<file path="config.mk">
export PLATFORM = ihp-sg13g2
export DESIGN_NAME = matrix_tx_formatter
export DESIGN_NICKNAME = d
export VERILOG_FILES = /design/src/rtl/matrix_tx_formatter.sv
export SDC_FILE = /design/constraint.sdc
export NUM_CORES = 1
export LEC_CHECK = 0
export BUFFER_PORTS_ARGS = -buffer_cell sg13g2_buf_2
export CAP_MARGIN = 15
export CORE_MARGIN = 18
export CORE_UTILIZATION = 60
export DETAILED_ROUTE_END_ITERATION = 8
export GPL_ROUTABILITY_DRIVEN = 0
export GPL_TIMING_DRIVEN = 0
export PLACE_DENSITY = 0.82
export RECOVER_POWER = 100
export SYNTH_ARGS = -nofsm -noshare
export SYNTH_HDL_FRONTEND = slang
export SYNTH_SLANG_ARGS = --single-unit
</file>
<file path="constraint.sdc">
create_clock -name clk -period 2.85 [get_ports clk]
set_input_delay 0.57 -clock clk [delete_from_list [all_inputs] [get_ports clk]]
set_output_delay 0.57 -clock clk [all_outputs]
set_load 0.05 [all_outputs]
</file>
<file path="src/rtl/matrix_tx_formatter.sv">
// Streams an M x N matrix from memory as decimal ASCII rows ("a b c\r\n") to a byte UART.
// Each byte waits for tx_busy low, pulses tx_start once, then waits out the transmitter.
module matrix_tx_formatter #(
  parameter int ADDR_W  = 9,
  parameter int DATA_W  = 32,
  parameter int MAX_DIM = 5
) (
  input  logic              clk,
  input  logic              rst_n,
  input  logic              start,
  input  logic [ADDR_W-1:0] base_addr,
  input  logic [2:0]        dim_m,
  input  logic [2:0]        dim_n,
  output logic              rd_en,
  output logic [ADDR_W-1:0] rd_addr,
  input  logic [DATA_W-1:0] rd_data,
  output logic [7:0]        tx_data,
  output logic              tx_start,
  input  logic              tx_busy,
  output logic              busy,
  output logic              done,
  output logic              err_dim
);

  typedef enum logic [3:0] {
    S_IDLE, S_RD_REQ, S_RD_WAIT, S_CONV, S_SEP, S_SEND, S_GUARD, S_WAIT, S_DONE
  } state_t;

  localparam logic [2:0] MAX_D = 3'(MAX_DIM);

  state_t             state_q, state_nxt, ret_q, ret_nxt;
  logic [DATA_W-1:0]  val_q, val_nxt, p10;
  logic [3:0]         k_q, k_nxt, digit_q, digit_nxt;
  logic               nz_q, nz_nxt, lf_q, lf_nxt, err_q, err_nxt;
  logic [2:0]         r_q, r_nxt, c_q, c_nxt, m_q, m_nxt, n_q, n_nxt;
  logic [ADDR_W-1:0]  addr_q, addr_nxt;
  logic [7:0]         tx_data_q, tx_data_nxt;
  logic               dims_ok;

  function automatic logic [DATA_W-1:0] pow10(input logic [3:0] k);
    case (k)
      4'd1:    pow10 = DATA_W'(64'd10);
      4'd2:    pow10 = DATA_W'(64'd100);
      4'd3:    pow10 = DATA_W'(64'd1000);
      4'd4:    pow10 = DATA_W'(64'd10000);
      4'd5:    pow10 = DATA_W'(64'd100000);
      4'd6:    pow10 = DATA_W'(64'd1000000);
      4'd7:    pow10 = DATA_W'(64'd10000000);
      4'd8:    pow10 = DATA_W'(64'd100000000);
      4'd9:    pow10 = DATA_W'(64'd1000000000);
      default: pow10 = DATA_W'(64'd1);
    endcase
  endfunction

  assign p10      = pow10(k_q);
  assign dims_ok  = (dim_m != 3'd0) && (dim_m <= MAX_D) && (dim_n != 3'd0) && (dim_n <= MAX_D);
  assign rd_addr  = addr_q;
  assign tx_data  = tx_data_q;
  assign busy     = (state_q != S_IDLE) && (state_q != S_DONE);

  always_ff @(posedge clk or negedge rst_n) begin
    if (!rst_n) begin
      state_q   <= S_IDLE;
      ret_q     <= S_IDLE;
      val_q     <= '0;
      k_q       <= '0;
      digit_q   <= '0;
      nz_q      <= 1'b0;
      lf_q      <= 1'b0;
      err_q     <= 1'b0;
      r_q       <= '0;
      c_q       <= '0;
      m_q       <= '0;
      n_q       <= '0;
      addr_q    <= '0;
      tx_data_q <= '0;
    end else begin
      state_q   <= state_nxt;
      ret_q     <= ret_nxt;
      val_q     <= val_nxt;
      k_q       <= k_nxt;
      digit_q   <= digit_nxt;
      nz_q      <= nz_nxt;
      lf_q      <= lf_nxt;
      err_q     <= err_nxt;
      r_q       <= r_nxt;
      c_q       <= c_nxt;
      m_q       <= m_nxt;
      n_q       <= n_nxt;
      addr_q    <= addr_nxt;
      tx_data_q <= tx_data_nxt;
    end
  end

  always_comb begin
    state_nxt   = state_q;
    ret_nxt     = ret_q;
    val_nxt     = val_q;
    k_nxt       = k_q;
    digit_nxt   = digit_q;
    nz_nxt      = nz_q;
    lf_nxt      = lf_q;
    err_nxt     = err_q;
    r_nxt       = r_q;
    c_nxt       = c_q;
    m_nxt       = m_q;
    n_nxt       = n_q;
    addr_nxt    = addr_q;
    tx_data_nxt = tx_data_q;
    rd_en       = 1'b0;
    tx_start    = 1'b0;
    done        = 1'b0;
    err_dim     = 1'b0;

    case (state_q)
      S_IDLE: begin
        if (start) begin
          m_nxt     = dim_m;
          n_nxt     = dim_n;
          addr_nxt  = base_addr;
          r_nxt     = '0;
          c_nxt     = '0;
          lf_nxt    = 1'b0;
          err_nxt   = !dims_ok;
          state_nxt = dims_ok ? S_RD_REQ : S_DONE;
        end
      end
      S_RD_REQ: begin
        rd_en     = 1'b1;
        state_nxt = S_RD_WAIT;
      end
      S_RD_WAIT: begin
        // Row-major storage makes every element address a simple increment.
        val_nxt   = rd_data;
        k_nxt     = 4'd9;
        digit_nxt = '0;
        nz_nxt    = 1'b0;
        addr_nxt  = addr_q + ADDR_W'(1);
        state_nxt = S_CONV;
      end
      S_CONV: begin
        if (val_q >= p10) begin
          val_nxt   = val_q - p10;
          digit_nxt = digit_q + 4'd1;
        end else if ((digit_q != 4'd0) || nz_q || (k_q == 4'd0)) begin
          tx_data_nxt = 8'h30 + {4'h0, digit_q};
          nz_nxt      = 1'b1;
          digit_nxt   = '0;
          state_nxt   = S_SEND;
          if (k_q == 4'd0) begin
            ret_nxt = S_SEP;
          end else begin
            ret_nxt = S_CONV;
            k_nxt   = k_q - 4'd1;
          end
        end else begin
          k_nxt = k_q - 4'd1;
        end
      end
      S_SEP: begin
        state_nxt = S_SEND;
        if (lf_q) begin
          tx_data_nxt = 8'h0A;
          lf_nxt      = 1'b0;
          c_nxt       = '0;
          r_nxt       = r_q + 3'd1;
          ret_nxt     = (r_q == m_q - 3'd1) ? S_DONE : S_RD_REQ;
        end else if (c_q == n_q - 3'd1) begin
          tx_data_nxt = 8'h0D;
          lf_nxt      = 1'b1;
          ret_nxt     = S_SEP;
        end else begin
          tx_data_nxt = 8'h20;
          c_nxt       = c_q + 3'd1;
          ret_nxt     = S_RD_REQ;
        end
      end
      S_SEND: begin
        if (!tx_busy) begin
          tx_start  = 1'b1;
          state_nxt = S_GUARD;
        end
      end
      // One blind cycle: the transmitter may raise busy a cycle after tx_start.
      S_GUARD: state_nxt = S_WAIT;
      S_WAIT: begin
        if (!tx_busy) state_nxt = ret_q;
      end
      S_DONE: begin
        done      = 1'b1;
        err_dim   = err_q;
        state_nxt = S_IDLE;
      end
      default: state_nxt = S_IDLE;
    endcase
  end

endmodule
</file>
==> Word level (Yosys, flattened, before mapping) <==
Memories as Yosys holds them, arrays and structs flattened.
Index checks and enable logic that the tools add are counted.
{ "totals": {"output_inout_bits": 22, "ff_bits": 80, "elab_cells": 124, "inputBits": 51, "romBits": 480, "mem_count": 1} }
{ "mem_list": {"columns": ["name", "depth", "word_bits", "rd", "rd_clocked_by_memory_dff", "write_ports", "line", "rtl"], "rows": [
  ["(name not given)", 16, 30, 1, 0, 0, "41", "case (k)"]
]} }
{ "op_classes": {"add_sub_neg": 9, "reduce_logical": 28, "n_lt_le_gt_ge": 3, "n_mux": 48, "eq_ne": 21} }
{ "ops": {"columns": ["op", "count"], "rows": [
  ["$pmux W32 S2", 1],
  ["$mux W4", 15],
  ["$ge A32 B32 Y1", 1],
  ["$mux W32", 1],
  ["$pmux W4 S8", 1],
  ["$sub A32 B32 Y32", 1],
  ["$pmux W4 S2", 3],
  ["$mux W3", 6],
  ["$pmux W9 S2", 1],
  ["$eq A4 B3 Y1 const B", 4],
  ["$mux W8", 2],
  ["$pmux W8 S2", 1],
  ["$reduce_and A3 Y1", 5],
  ["$ne A2 B2 Y1 const B", 7],
  ["$mux W6", 2],
  ["$pmux W3 S2", 2],
  ["$mux W1", 10],
  ["$reduce_and A2 Y1", 5],
  ["$add A9 B1 Y9 const B", 1],
  ["$mux W9", 1],
  ["$ne A3 B3 Y1 const B", 3],
  ["$eq A4 B2 Y1 const B", 2],
  ["$logic_not A4 Y1", 2],
  ["$reduce_bool A2 Y1", 4],
  ["17 further kinds", 28]
]} }

==> Longest topological paths before layout <==
Gate-level depths: netlist of the first run.
{ "depth": {"depth_word": 7, "mapped_depth": 18, "ltp_nobuf": 12} }

==> Worst setup path after synthesis of the first run <==
Ideal clock, no wire load.
{ "synth_path": {"path_type": "register to register", "startpoint": "reg k_q[1]", "endpoint": "reg tx_data_q[0] (netlist: tx_data[0])", "synth_period_minus_slack_ns": 2.212, "t_arrival_ns": 2.089, "required_time_ns": 2.727, "n_path_buf": 6, "setup_ns": 0.123, "slack_ns": 0.638, "path_stages_with_launch": 19, "cell_sequence": "dfrbpq_1 > buf_8 > nor2_2 > buf_4 > and2_1 > buf_8 > a221oi_1 > a21oi_1 > a21oi_2 > a221oi_1 > buf_2 > a21oi_2 > o21ai_1 > buf_4 > nand2_2 > nor3_2 > or2_1 > buf_8 > mux2_1"} }
{ "synth_via": {"elab_chain_cells": 4, "elab_cells_between_ends": 7, "cone_classes": "order compare (1); eq/ne (2); reduce/logical (3); memory (1)"} }
{ "synth_lines": {"columns": ["element", "line", "rtl"], "rows": [
  ["start: declaration", "33", "logic [3:0] k_q, k_nxt, digit_q, digit_nxt;"],
  ["start signal: assignment", "81", "k_q <= k_nxt;"],
  ["$mem_v2 Z16 W30 / $logic_not A4 Y1 (equally long branches)", null, null],
  ["$ge A32 B32 Y1 / $logic_or A1 B1 Y1 (equally long branches)", "142, 145", null],
  ["$ne A2 B2 Y1 (no source line)", null, null],
  ["$reduce_and A3 Y1 (no source line) *", null, null],
  ["end signal: assignment", "91", "tx_data_q <= tx_data_nxt;"],
  ["end: declaration", "37", "logic [7:0] tx_data_q, tx_data_nxt;"]
]} }
Mark *: on every way between the ends. The rest lies on a longest branch, timed or not.
A chain may end at the register's enable or synchronous reset.

==> Worst setup path after layout of the first run <==
{ "layout_path": {"startpoint": "reg k_q[1]", "endpoint": "reg val_q[24]"} }
{ "layout_via": {"elab_chain_cells": 4, "elab_cells_between_ends": 7, "cone_classes": "add/sub (1); order compare (1); eq/ne (1); mux (2); reduce/logical (1); memory (1)"} }
{ "layout_lines": {"columns": ["element", "line", "rtl"], "rows": [
  ["$mem_v2 Z16 W30 *", null, null],
  ["$sub A32 B32 Y32 / $ge A32 B32 Y1 (equally long branches)", "143, 142", null],
  ["$mux W32 / $ne A2 B2 Y1 (equally long branches)", null, null],
  ["$pmux W32 S2 / $reduce_and A2 Y1 (equally long branches)", null, null],
  ["end signal: assignment", "80", "val_q <= val_nxt;"],
  ["end: declaration", "32", "logic [DATA_W-1:0] val_q, val_nxt, p10;"]
]} }
Mark *: on every way between the ends. The rest lies on a longest branch, timed or not. The select of a mux whose other input is x is not followed.

==> flow_metrics.env, run 1 <==
export IMPL_status="finished, violations left"
export IMPL_violations="max-fanout violations"
export IMPL_syn_area_um2=11700
export IMPL_area_delta_synth_final_pct=17.9
export IMPL_cts_htree_levels=4
export IMPL_crit_path_frequent_cell="buf_4"
export IMPL_wire_per_inst_um=27.1
export IMPL_clk_path_buf_depth=2
export IMPL_period_needed_ps=2750
export IMPL_post_dp_hpwl_um=22400
export IMPL_ys_seq_area_share_pct=32.5
export IMPL_postRouteAntennaNets=0
export IMPL_pre_cts_slack_ps=-565
export IMPL_slowest_stage="nor2_1"
export IMPL_nFillCells=970
export IMPL_clkLatencyLatePin_ps=300
export IMPL_maxCapViolCount=0
export IMPL_drv_fanout=1
export IMPL_fmax_mhz=364
export IMPL_slew_violations=0
export IMPL_slowest_delay_ps=260
export IMPL_p_leak_nw=407
export IMPL_cts_root_buf="buf_8"
export IMPL_grt_max_degree=17
export IMPL_num_vias=7278
export IMPL_critPathArrivalTime_ps=2900
export IMPL_synth_flop_cell="dfrbpq_1"
export IMPL_gr_usage_all_layers_pct=12.7
export IMPL_vias_per_cell=6.78
export IMPL_synth_compound_area_share_pct=25.3
export IMPL_first_pass_iters=5
export IMPL_nNetsFinal=1124
export IMPL_crit_required_ps=3000
export IMPL_first_global_vias=7025
export IMPL_io_pins=73
export IMPL_yosys_area_share_simple_pct=26.2
export IMPL_cp_cell_sequence="buf_8, buf_4, or2_1, buf_4, buf_4, nor2_1, nand2_1, and4_1, and2_1, a221oi_1, buf_2, a21oi_2, buf_8, o21ai_1, buf_4, a21oi_2, buf_8, buf_4, buf_2, buf_4, a22oi_1"
export IMPL_synth_warnings=1
export IMPL_finClkSkew_ps=11.7
export IMPL_synth_top_cell_area_share_pct=32.5
export IMPL_hold_viol=0
export IMPL_seqPwrFrac_pct=52.7
export IMPL_drc=0
export IMPL_power_share_switching_pct=15.1
export IMPL_synth_xor_area_share_pct=2.84
export IMPL_clock_sinks=78
export IMPL_p_sw_mw=0.406
export IMPL_holdCritStartpoint="rd_addr[3]"
export IMPL_p_total_mw=2.69
export IMPL_tightest_slew_ps=569
export IMPL_rows=36
export IMPL_avgSynthCellArea_um2=12.9
export IMPL_fin_crit_sh_pct=96.3
export IMPL_antenna_found_initial=0
export IMPL_synth_seq_cells=78
export IMPL_reg2reg_from="k_q[1]"
export IMPL_cts_made_buffers=17
export IMPL_wirelength_um=29100
export IMPL_clk_pin_slew_worst_paths_ps=30
export IMPL_pwr_share_clk_pct=44.9
export IMPL_combPwrFrac_pct=2.3
export IMPL_grt_overflow=0
export IMPL_synthMuxAreaShare_pct=3.40
export IMPL_taps=0
export IMPL_die_w_um=176
export IMPL_crit_type="flip-flop to flip-flop"
export IMPL_yosys_area_top_type="dfrbpq_1"
export IMPL_grt_first_pass_wirelength_um=45600
export IMPL_cts_tree="built"
export IMPL_initial_core_util_pct=61.8
export IMPL_synth_area_leaders="dfrbpq_1, o21ai_1, a21oi_1"
export IMPL_die_y_um=176
export IMPL_layout_setup_ws_ps=105
export IMPL_worstSetupStartpoint="k_q[1]"
export IMPL_die_area_um2=31000
export IMPL_netlist_cell_type_count=38
export IMPL_cp_max_fo=8
export IMPL_p_int_mw=2.28
export IMPL_port_buffers=70
export IMPL_netlist_instances=908
export IMPL_hold_path_class="flip-flop to flip-flop"
export IMPL_finalSetupViolCount=0
export IMPL_layout_drive_gt1_share_pct=12.9
export IMPL_final_cell_mix="buf_1, o21ai_1, dfrbpq_1, nor2_1"
export IMPL_dr_first_iter_drc_count=590
export IMPL_slew_headroom_pct=77.3
export IMPL_regToRegSetupSlack_ps=100
export IMPL_core_area_um2=19000
export IMPL_ir_drop_v=0.00510
export IMPL_synth_comb_area_leader="simple AND/OR/NAND/NOR gates"
export IMPL_diodes=0
export IMPL_powerDensity_nw_per_um2=194
export IMPL_cp_start_kind="flip-flop"
export IMPL_crit_path_end_kind="flip-flop"
[layout make-up]
type | instances | area (µm²) | area share, %
clock buffer | 17 | 749 | 5.41
multi-input combinational | 687 | 6810 | 49.1
inverter | 55 | 301 | 2.18
tie | 2 | 14.5 | 0.105
buffer | 86 | 855 | 6.17
clock inverter | 2 | 10.9 | 0.0786
timing repair buffer | 146 | 1290 | 9.32
sequential | 78 | 3820 | 27.6
[final timing paths]
| path | to | cells past startpoint |
|---|---|---|
| min reg2reg | rd_addr[3] | 2 |
| min in group asynchronous | val_q[7] | 2 |
| max | val_q[24] | 21 |
| min | rd_addr[3] | 2 |
| max in group asynchronous | m_q[0] | 5 |
| max reg2reg | val_q[24] | 21 |
[per-stage QoR]
step                util [%]  setup TNS (ps)  hold WS [ps]  cell area [µm²]  cells
global route            72.9           -31.4           317            13800   1073
detailed placement      67.6          -15330           291            12800   1042
floorplan                  -               0           262            11800    909
CTS                     72.2               0           299            13700   1067
global placement        65.2               0           274            12400    979
finish                  72.9               0           298            13800   1073
[cell usage after synthesis, drive strengths merged (25+ instances only)]
library cell	instances
nand3	48
inv	55
o21ai	133
dfrbpq	78
a22oi	46
buf	87
nand2b	26
a21o	25
nor3	35
nor2	77
nand2	71
a21oi	68
[critical path: cells and delay by family, from the launching register on]
kind                   cells  cell delay, ps
DFF                        1             180
AOI/OAI and AO/OA          5             530
buffers and inverters     11            1180
and+or+nand+nor            5             710
[sequential cells by signal, summed over array words and instances (netlist names), 4 cells and up]
signal / cells
k_q: 4
tx_data: 6
digit_q: 4
ret_q: 4
state_q: 4
rd_addr: 9
val_q: 32
[routing by layer]
layer	track usage (%)	vias up	routed length (µm)
Metal1	-	3564	-
Metal2	32.3	3318	13800
Metal3	19.4	381	12400
Metal4	0.497	15	2810
Metal5	0	-	68
[cells by family (layout without fill, tap and decap cells)]
| kind of cell | Yosys count | count (layout) |
|---|---|---|
| buffers and inverters | 142 | 306 |
| XOR/XNOR | 23 | 23 |
| flip-flops | 78 | 78 |
| other | 1 | 2 |
| AND/OR/NAND/NOR | 349 | 349 |
| multiplexers | 22 | 22 |
| AO/OA/AOI/OAI | 293 | 293 |
[power by group through the flow]
stage	clock network, mW	registers [mW]	logic (mW)
3_3_place_gp	0	1.43	0.0565
6_report	1.21	1.42	0.0624
5_1_grt	1.27	1.42	0.0677
4_1_cts	1.22	1.42	0.0633
3_5_place_dp	0	1.43	0.0630
2_1_floorplan	0	1.43	0.00986
[what timing repair did]
item,CTS,global route
hold buffers,0,0
endpoints found under the setup margin,50,36
gates resized for setup,26,20
pin swaps,5,5
setup buffers,6,7
Power figures use the tool's default switching activity.
==> run 2, diff against run 1 <==
Settings changed: CELL_PAD_IN_SITES_DETAIL_PLACEMENT set to 0, CELL_PAD_IN_SITES_GLOBAL_PLACEMENT set to 1, CORE_ASPECT_RATIO set to 0.6, CORE_UTILIZATION 60 to 47, PLACE_DENSITY 0.82 to not set, PLACE_DENSITY_LB_ADDON set to 0.1, RECOVER_POWER 100 to not set.
==> run 2 against run 1 <==
  * The flow still finishes with violations (max-fanout violations)
  * Cell area up 2.4%
  * Global-route usage down 1.7 points
  * Power up 1.3%
  * Clock power about the same
  * Utilization down 15 points
  * First-iteration DRC count down 23%
  * Routed wire length up 11%
  * Fmax up 0.49%
  * Sequential share of layout area down 0.64 points
  * Sequential power about the same
  * Combinational power up 4.2%
==> flow_metrics.env, run 2 (synthesis gave the netlist of run 1 again) <==
export IMPL_vias_per_cell=6.58
export IMPL_p_int_mw=2.28
export IMPL_p_leak_nw=736
export IMPL_first_pass_iters=4
export IMPL_area_delta_synth_final_pct=20.6
export IMPL_mostFrequentLayoutCell="o21ai_1"
export IMPL_num_vias=7184
export IMPL_tightest_slew_ps=652
export IMPL_fmax_mhz=366
export IMPL_rows=32
export IMPL_nFillCells=1404
export IMPL_final_cell_mix="o21ai_1, buf_1, buf_2, dfrbpq_1, nor2_1"
export IMPL_power_share_switching_pct=16.2
export IMPL_nNetsFinal=1143
export IMPL_cp_cell_sequence="buf_8, buf_4, buf_8, buf_4, nand2_2, o21ai_1, a22oi_1, a22oi_1, o21ai_1, a221oi_1, buf_2, a21oi_2, buf_8, o21ai_1, buf_4, a21oi_2, buf_8, buf_8, buf_2, buf_4, a22oi_1"
export IMPL_critPathTopFamily="buffers and inverters"
export IMPL_initial_core_util_pct=47.7
export IMPL_seqPwrFrac_pct=52.0
export IMPL_hold_path_class="flip-flop to flip-flop"
export IMPL_powerDensity_nw_per_um2=192
export IMPL_crit_required_ps=3010
export IMPL_diodes=0
export IMPL_cts_tree="built"
export IMPL_hold_viol=0
export IMPL_grt_max_degree=17
export IMPL_clock_sinks=78
export IMPL_cp_start_kind="flip-flop"
export IMPL_fin_crit_sh_pct=95.8
export IMPL_die_area_um2=38000
export IMPL_clk_path_buf_depth=2
export IMPL_finalSetupViolCount=0
export IMPL_cts_root_buf="buf_8"
export IMPL_slew_headroom_pct=74.0
export IMPL_critPathArrivalTime_ps=2900
export IMPL_p_sw_mw=0.440
export IMPL_cts_made_buffers=17
export IMPL_grt_overflow=0
export IMPL_slowest_delay_ps=210
export IMPL_io_pins=73
export IMPL_clk_pin_slew_worst_paths_ps=30
export IMPL_p_total_mw=2.72
export IMPL_antenna_found_initial=0
export IMPL_clkLatencyLatePin_ps=300
export IMPL_pwr_share_clk_pct=45.6
export IMPL_die_w_um=240
export IMPL_taps=0
export IMPL_drc=0
export IMPL_cts_htree_levels=4
export IMPL_finClkSkew_ps=13.7
export IMPL_gr_usage_all_layers_pct=11.0
export IMPL_crit_path_end_kind="flip-flop"
export IMPL_crit_type="flip-flop to flip-flop"
export IMPL_finalSetupTns_ps=0
export IMPL_combPwrFrac_pct=2.4
export IMPL_slew_violations=0
export IMPL_cp_max_fo=8
export IMPL_period_needed_ps=2730
export IMPL_slowest_stage="dfrbpq_1"
export IMPL_post_dp_hpwl_um=24900
export IMPL_port_buffers=70
export IMPL_status="finished, violations left"
export IMPL_critical_path_buf_inv_count=11
export IMPL_die_y_um=158
export IMPL_violations="max-fanout violations"
export IMPL_largest_reg_flops=32
export IMPL_largest_register="val_q"
export IMPL_postRouteAntennaNets=0
export IMPL_first_global_vias=7173
export IMPL_dr_first_iter_drc_count=454
export IMPL_maxCapViolCount=0
export IMPL_core_area_um2=24600
export IMPL_wire_per_inst_um=29.5
export IMPL_layout_drive_gt1_share_pct=15.2
export IMPL_grt_first_pass_wirelength_um=48600
export IMPL_rsz0062_at_grt="yes"
export IMPL_drv_fanout=1
export IMPL_wirelength_um=32200
export IMPL_ir_drop_v=0.00612
export IMPL_crit_path_frequent_cell="buf_8"
## run 2: area by class of cell
cell class | count | area [µm²] | share of cell area, %
clock inverters | 2 | 10.9 | 0.0768
multi-input cells | 687 | 6840 | 48.3
tie cells | 2 | 14.5 | 0.102
clock buffers | 17 | 749 | 5.29
plain buffers | 86 | 896 | 6.32
inverters | 55 | 301 | 2.12
flip-flops and latches | 78 | 3820 | 27.0
repair buffers | 165 | 1540 | 10.9
## run 2: metal layers
layer / track usage, % / routed length (µm) / vias up
Metal1: - / - / 3599
Metal2: 21.8 / 13600 / 3360
Metal3: 21.9 / 17300 / 221
Metal4: 0.137 / 1180 / 4
Metal5: 0 / 64 / -
## run 2: through the flow
step                cell area (µm²)  hold slack [ps]  setup WS [ps]  instances  util [%]
finish                        14200              290            118       1092      57.6
global route                  14200              309          -29.7       1092      57.6
detailed placement            12900              277           -861       1044      52.2
global placement              12400              271           22.3        979      50.3
floorplan                     11800              262            638        909         -
CTS                           13800              285           24.8       1073      56.3
## run 2: power by group through the flow
| stage | registers [mW] | clock network [mW] | logic, mW |
|---|---|---|---|
| final | 1.42 | 1.24 | 0.0650 |
| after floorplan | 1.43 | 0 | 0.00986 |
| after CTS | 1.42 | 1.25 | 0.0652 |
| after global routing | 1.42 | 1.29 | 0.0703 |
| after detailed placement | 1.43 | 0 | 0.0649 |
| after global placement | 1.43 | 0 | 0.0588 |
## run 2: path summary, 6_finish.rpt
check | startpoint | endpoint | slack [ps] | depth (start not counted)
max | k_q[3] | val_q[10] | 120 | 21
min | nz_q | nz_q | 290 | 2
max reg2reg | k_q[3] | val_q[10] | 120 | 21
min reg2reg | nz_q | nz_q | 290 | 2
max in group asynchronous | rst_n | err_q | 1460 | 5
min in group asynchronous | rst_n | val_q[31] | 820 | 3
## run 2: worst min-delay path: stages, from the launching register on
cell and delay, ps:
dfrbpq_1 180, a21oi_1 50, nor2_1 30
## run 2: timing repair
item / 4_1_cts / 5_1_grt
hold buffers: 0 / 0
pin swaps: 7 / 12
setup buffers: 10 / 20
endpoints found under the setup margin: 55 / 49
gates cloned: 0 / 0
gates resized for setup: 41 / 27
==> run 3, diff against run 2 <==
Clock period 2.85 ns to 2.95 ns, I/O delays scaled along.
==> run 3 against run 2 <==
  * The flow still finishes with violations (max-fanout violations)
  * Highest routed layer unchanged
  * Cell area down 0.63%
  * Combinational power down 3.7%
  * Critical endpoint is now val_q[25]
  * Flip-flop and latch count unchanged
  * Clock-buffer cell count unchanged
  * Sequential power down 4%
==> flow_metrics.env, run 3 (synthesis gave the netlist of run 1 again) <==
export IMPL_fin_crit_sh_pct=97.2
export IMPL_clkLatencyLatePin_ps=300
export IMPL_rows=32
export IMPL_drv_fanout=1
export IMPL_hold_path_class="flip-flop to flip-flop"
export IMPL_post_dp_hpwl_um=24900
export IMPL_largest_register="val_q"
export IMPL_p_leak_nw=740
export IMPL_crit_type="flip-flop to flip-flop"
export IMPL_slowest_stage="dfrbpq_1"
export IMPL_grt_first_pass_wirelength_um=48400
export IMPL_crit_path_frequent_cell="buf_2"
export IMPL_mostFrequentLayoutCell="o21ai_1"
export IMPL_area_delta_synth_final_pct=19.9
export IMPL_final_cell_mix="o21ai_1, buf_1, buf_2, dfrbpq_1, nor2_1"
export IMPL_cp_start_kind="flip-flop"
export IMPL_die_y_um=158
export IMPL_cts_htree_levels=4
export IMPL_dr_first_iter_drc_count=451
export IMPL_crit_path_end_kind="flip-flop"
export IMPL_critPathTopFamily="buffers and inverters"
export IMPL_layout_drive_gt1_share_pct=15.1
export IMPL_combPwrFrac_pct=2.4
export IMPL_power_share_switching_pct=15.9
export IMPL_clk_path_buf_depth=2
export IMPL_final_util_pct=57.2
export IMPL_finalSetupViolCount=0
export IMPL_seqPwrFrac_pct=52.2
export IMPL_first_global_vias=7161
export IMPL_worst_hold_path_num_cells=2
export IMPL_period_needed_ps=2870
export IMPL_io_pins=73
export IMPL_holdCritStartpoint="nz_q"
export IMPL_cp_max_fo=8
export IMPL_first_pass_iters=4
export IMPL_vias_per_cell=6.56
export IMPL_cts_tree="built"
export IMPL_cts_root_buf="buf_8"
export IMPL_powerDensity_nw_per_um2=186
export IMPL_min_to="nz_q"
export IMPL_die_area_um2=38000
export IMPL_crit_required_ps=3110
export IMPL_taps=0
export IMPL_p_int_mw=2.21
export IMPL_slew_headroom_pct=74.0
export IMPL_core_area_um2=24600
export IMPL_place_inst=1044
export IMPL_cts_hold_fix_buffers=0
export IMPL_drc=0
export IMPL_largest_reg_flops=32
export IMPL_die_w_um=240
export IMPL_regToRegSetupSlack_ps=80
export IMPL_critical_path_buf_inv_count=10
export IMPL_reg2reg_depth=21
export IMPL_slowest_delay_ps=210
export IMPL_antenna_found_initial=0
export IMPL_status="finished, violations left"
export IMPL_critPathArrivalTime_ps=3030
export IMPL_violations="max-fanout violations"
export IMPL_port_buffers=70
export IMPL_grt_max_degree=17
export IMPL_num_vias=7148
export IMPL_ir_drop_v=0.00663
export IMPL_p_sw_mw=0.418
export IMPL_finClkSkew_ps=12.2
export IMPL_maxCapViolCount=0
export IMPL_diodes=0
export IMPL_clock_sinks=78
export IMPL_fmax_mhz=349
export IMPL_nNetsFinal=1140
export IMPL_slew_violations=0
export IMPL_grt_overflow=0
export IMPL_cts_made_buffers=17
export IMPL_reg2reg_from="k_q[3]"
export IMPL_instances_no_fill=1089
export IMPL_initial_core_util_pct=47.7
export IMPL_timing_rr_end="val_q[25]"
export IMPL_hold_viol=0
export IMPL_postRouteAntennaNets=0
export IMPL_rsz0062_at_grt="yes"
export IMPL_clk_pin_slew_worst_paths_ps=30
export IMPL_tightest_slew_ps=652
export IMPL_worstSetupStartpoint="k_q[3]"
export IMPL_wirelength_um=32100
export IMPL_gr_usage_all_layers_pct=10.9
export IMPL_wire_per_inst_um=29.5
export IMPL_p_total_mw=2.62
export IMPL_cp_cell_sequence="buf_8, buf_2, buf_8, buf_2, nand2_2, o21ai_1, a22oi_1, a22oi_1, o21ai_1, a221oi_1, buf_2, a21oi_2, buf_8, o21ai_1, buf_4, a21o_1, buf_2, buf_2, buf_8, a21o_1, a22oi_1"
export IMPL_pwr_share_clk_pct=45.4
## run 3: cell types whose count changed in the layout (fill, tap and decap cells not counted), sizes merged
cell,delta
buf,-3
## run 3: layer usage
layer | up-vias | track usage, % | routed length (µm)
Metal1 | 3593 | - | -
Metal2 | 3296 | 21.7 | 13400
Metal3 | 245 | 21.7 | 17200
Metal4 | 14 | 0.137 | 1260
Metal5 | - | 0.0904 | 194
## run 3: repair_timing
action,in CTS,in global routing
pin swaps,6,12
gates cloned,0,0
setup buffers,6,20
resized for setup,31,27
setup endpoints to repair,55,39
## run 3: power by group through the flow
| stage | Combinational, mW | Sequential [mW] | Clock [mW] |
|---|---|---|---|
| floorplan | 0.00953 | 1.39 | 0 |
| global placement | 0.0568 | 1.38 | 0 |
| detailed placement | 0.0627 | 1.38 | 0 |
| CTS | 0.0630 | 1.37 | 1.21 |
| global route | 0.0679 | 1.37 | 1.25 |
| finish | 0.0626 | 1.37 | 1.19 |
## run 3: worst max-delay path by stage
stage                 end  slack, ps  depth (start not counted)
3_5_place_dp    val_q[26]       -760                         24
6_report        val_q[25]         80                         21
2_1_floorplan  tx_data[0]        740                         18
4_1_cts         val_q[21]          5                         22
3_3_place_gp   tx_data[2]        120                         16
5_1_grt         val_q[21]        -30                         21
## run 3: area by class of cell
| cell class | count | area (µm²) |
|---|---|---|
| fill | 1409 | 10500 |
| clock inverter | 2 | 10.9 |
| tie | 2 | 14.5 |
| inverter | 55 | 301 |
| multi-input combinational | 687 | 6820 |
| buffer | 87 | 887 |
| sequential | 78 | 3820 |
| clock buffer | 17 | 749 |
| timing repair buffer | 161 | 1480 |
## run 3: per-stage QoR
step           hold WS, ps  setup slack (ps)  area [µm²]  setup TNS, ps
2_1_floorplan          262               738       11800              0
5_1_grt                309             -28.9       14100          -94.0
3_3_place_gp           271               122       12400              0
6_report               287              82.1       14100              0
4_1_cts                285              5.01       13800              0
3_5_place_dp           277              -761       12900         -25480
## run 3: tightest hold or removal path, cell delays in order (launching register included)
cell      delay, ps
dfrbpq_1        180
a21oi_1          50
nor2_1           30
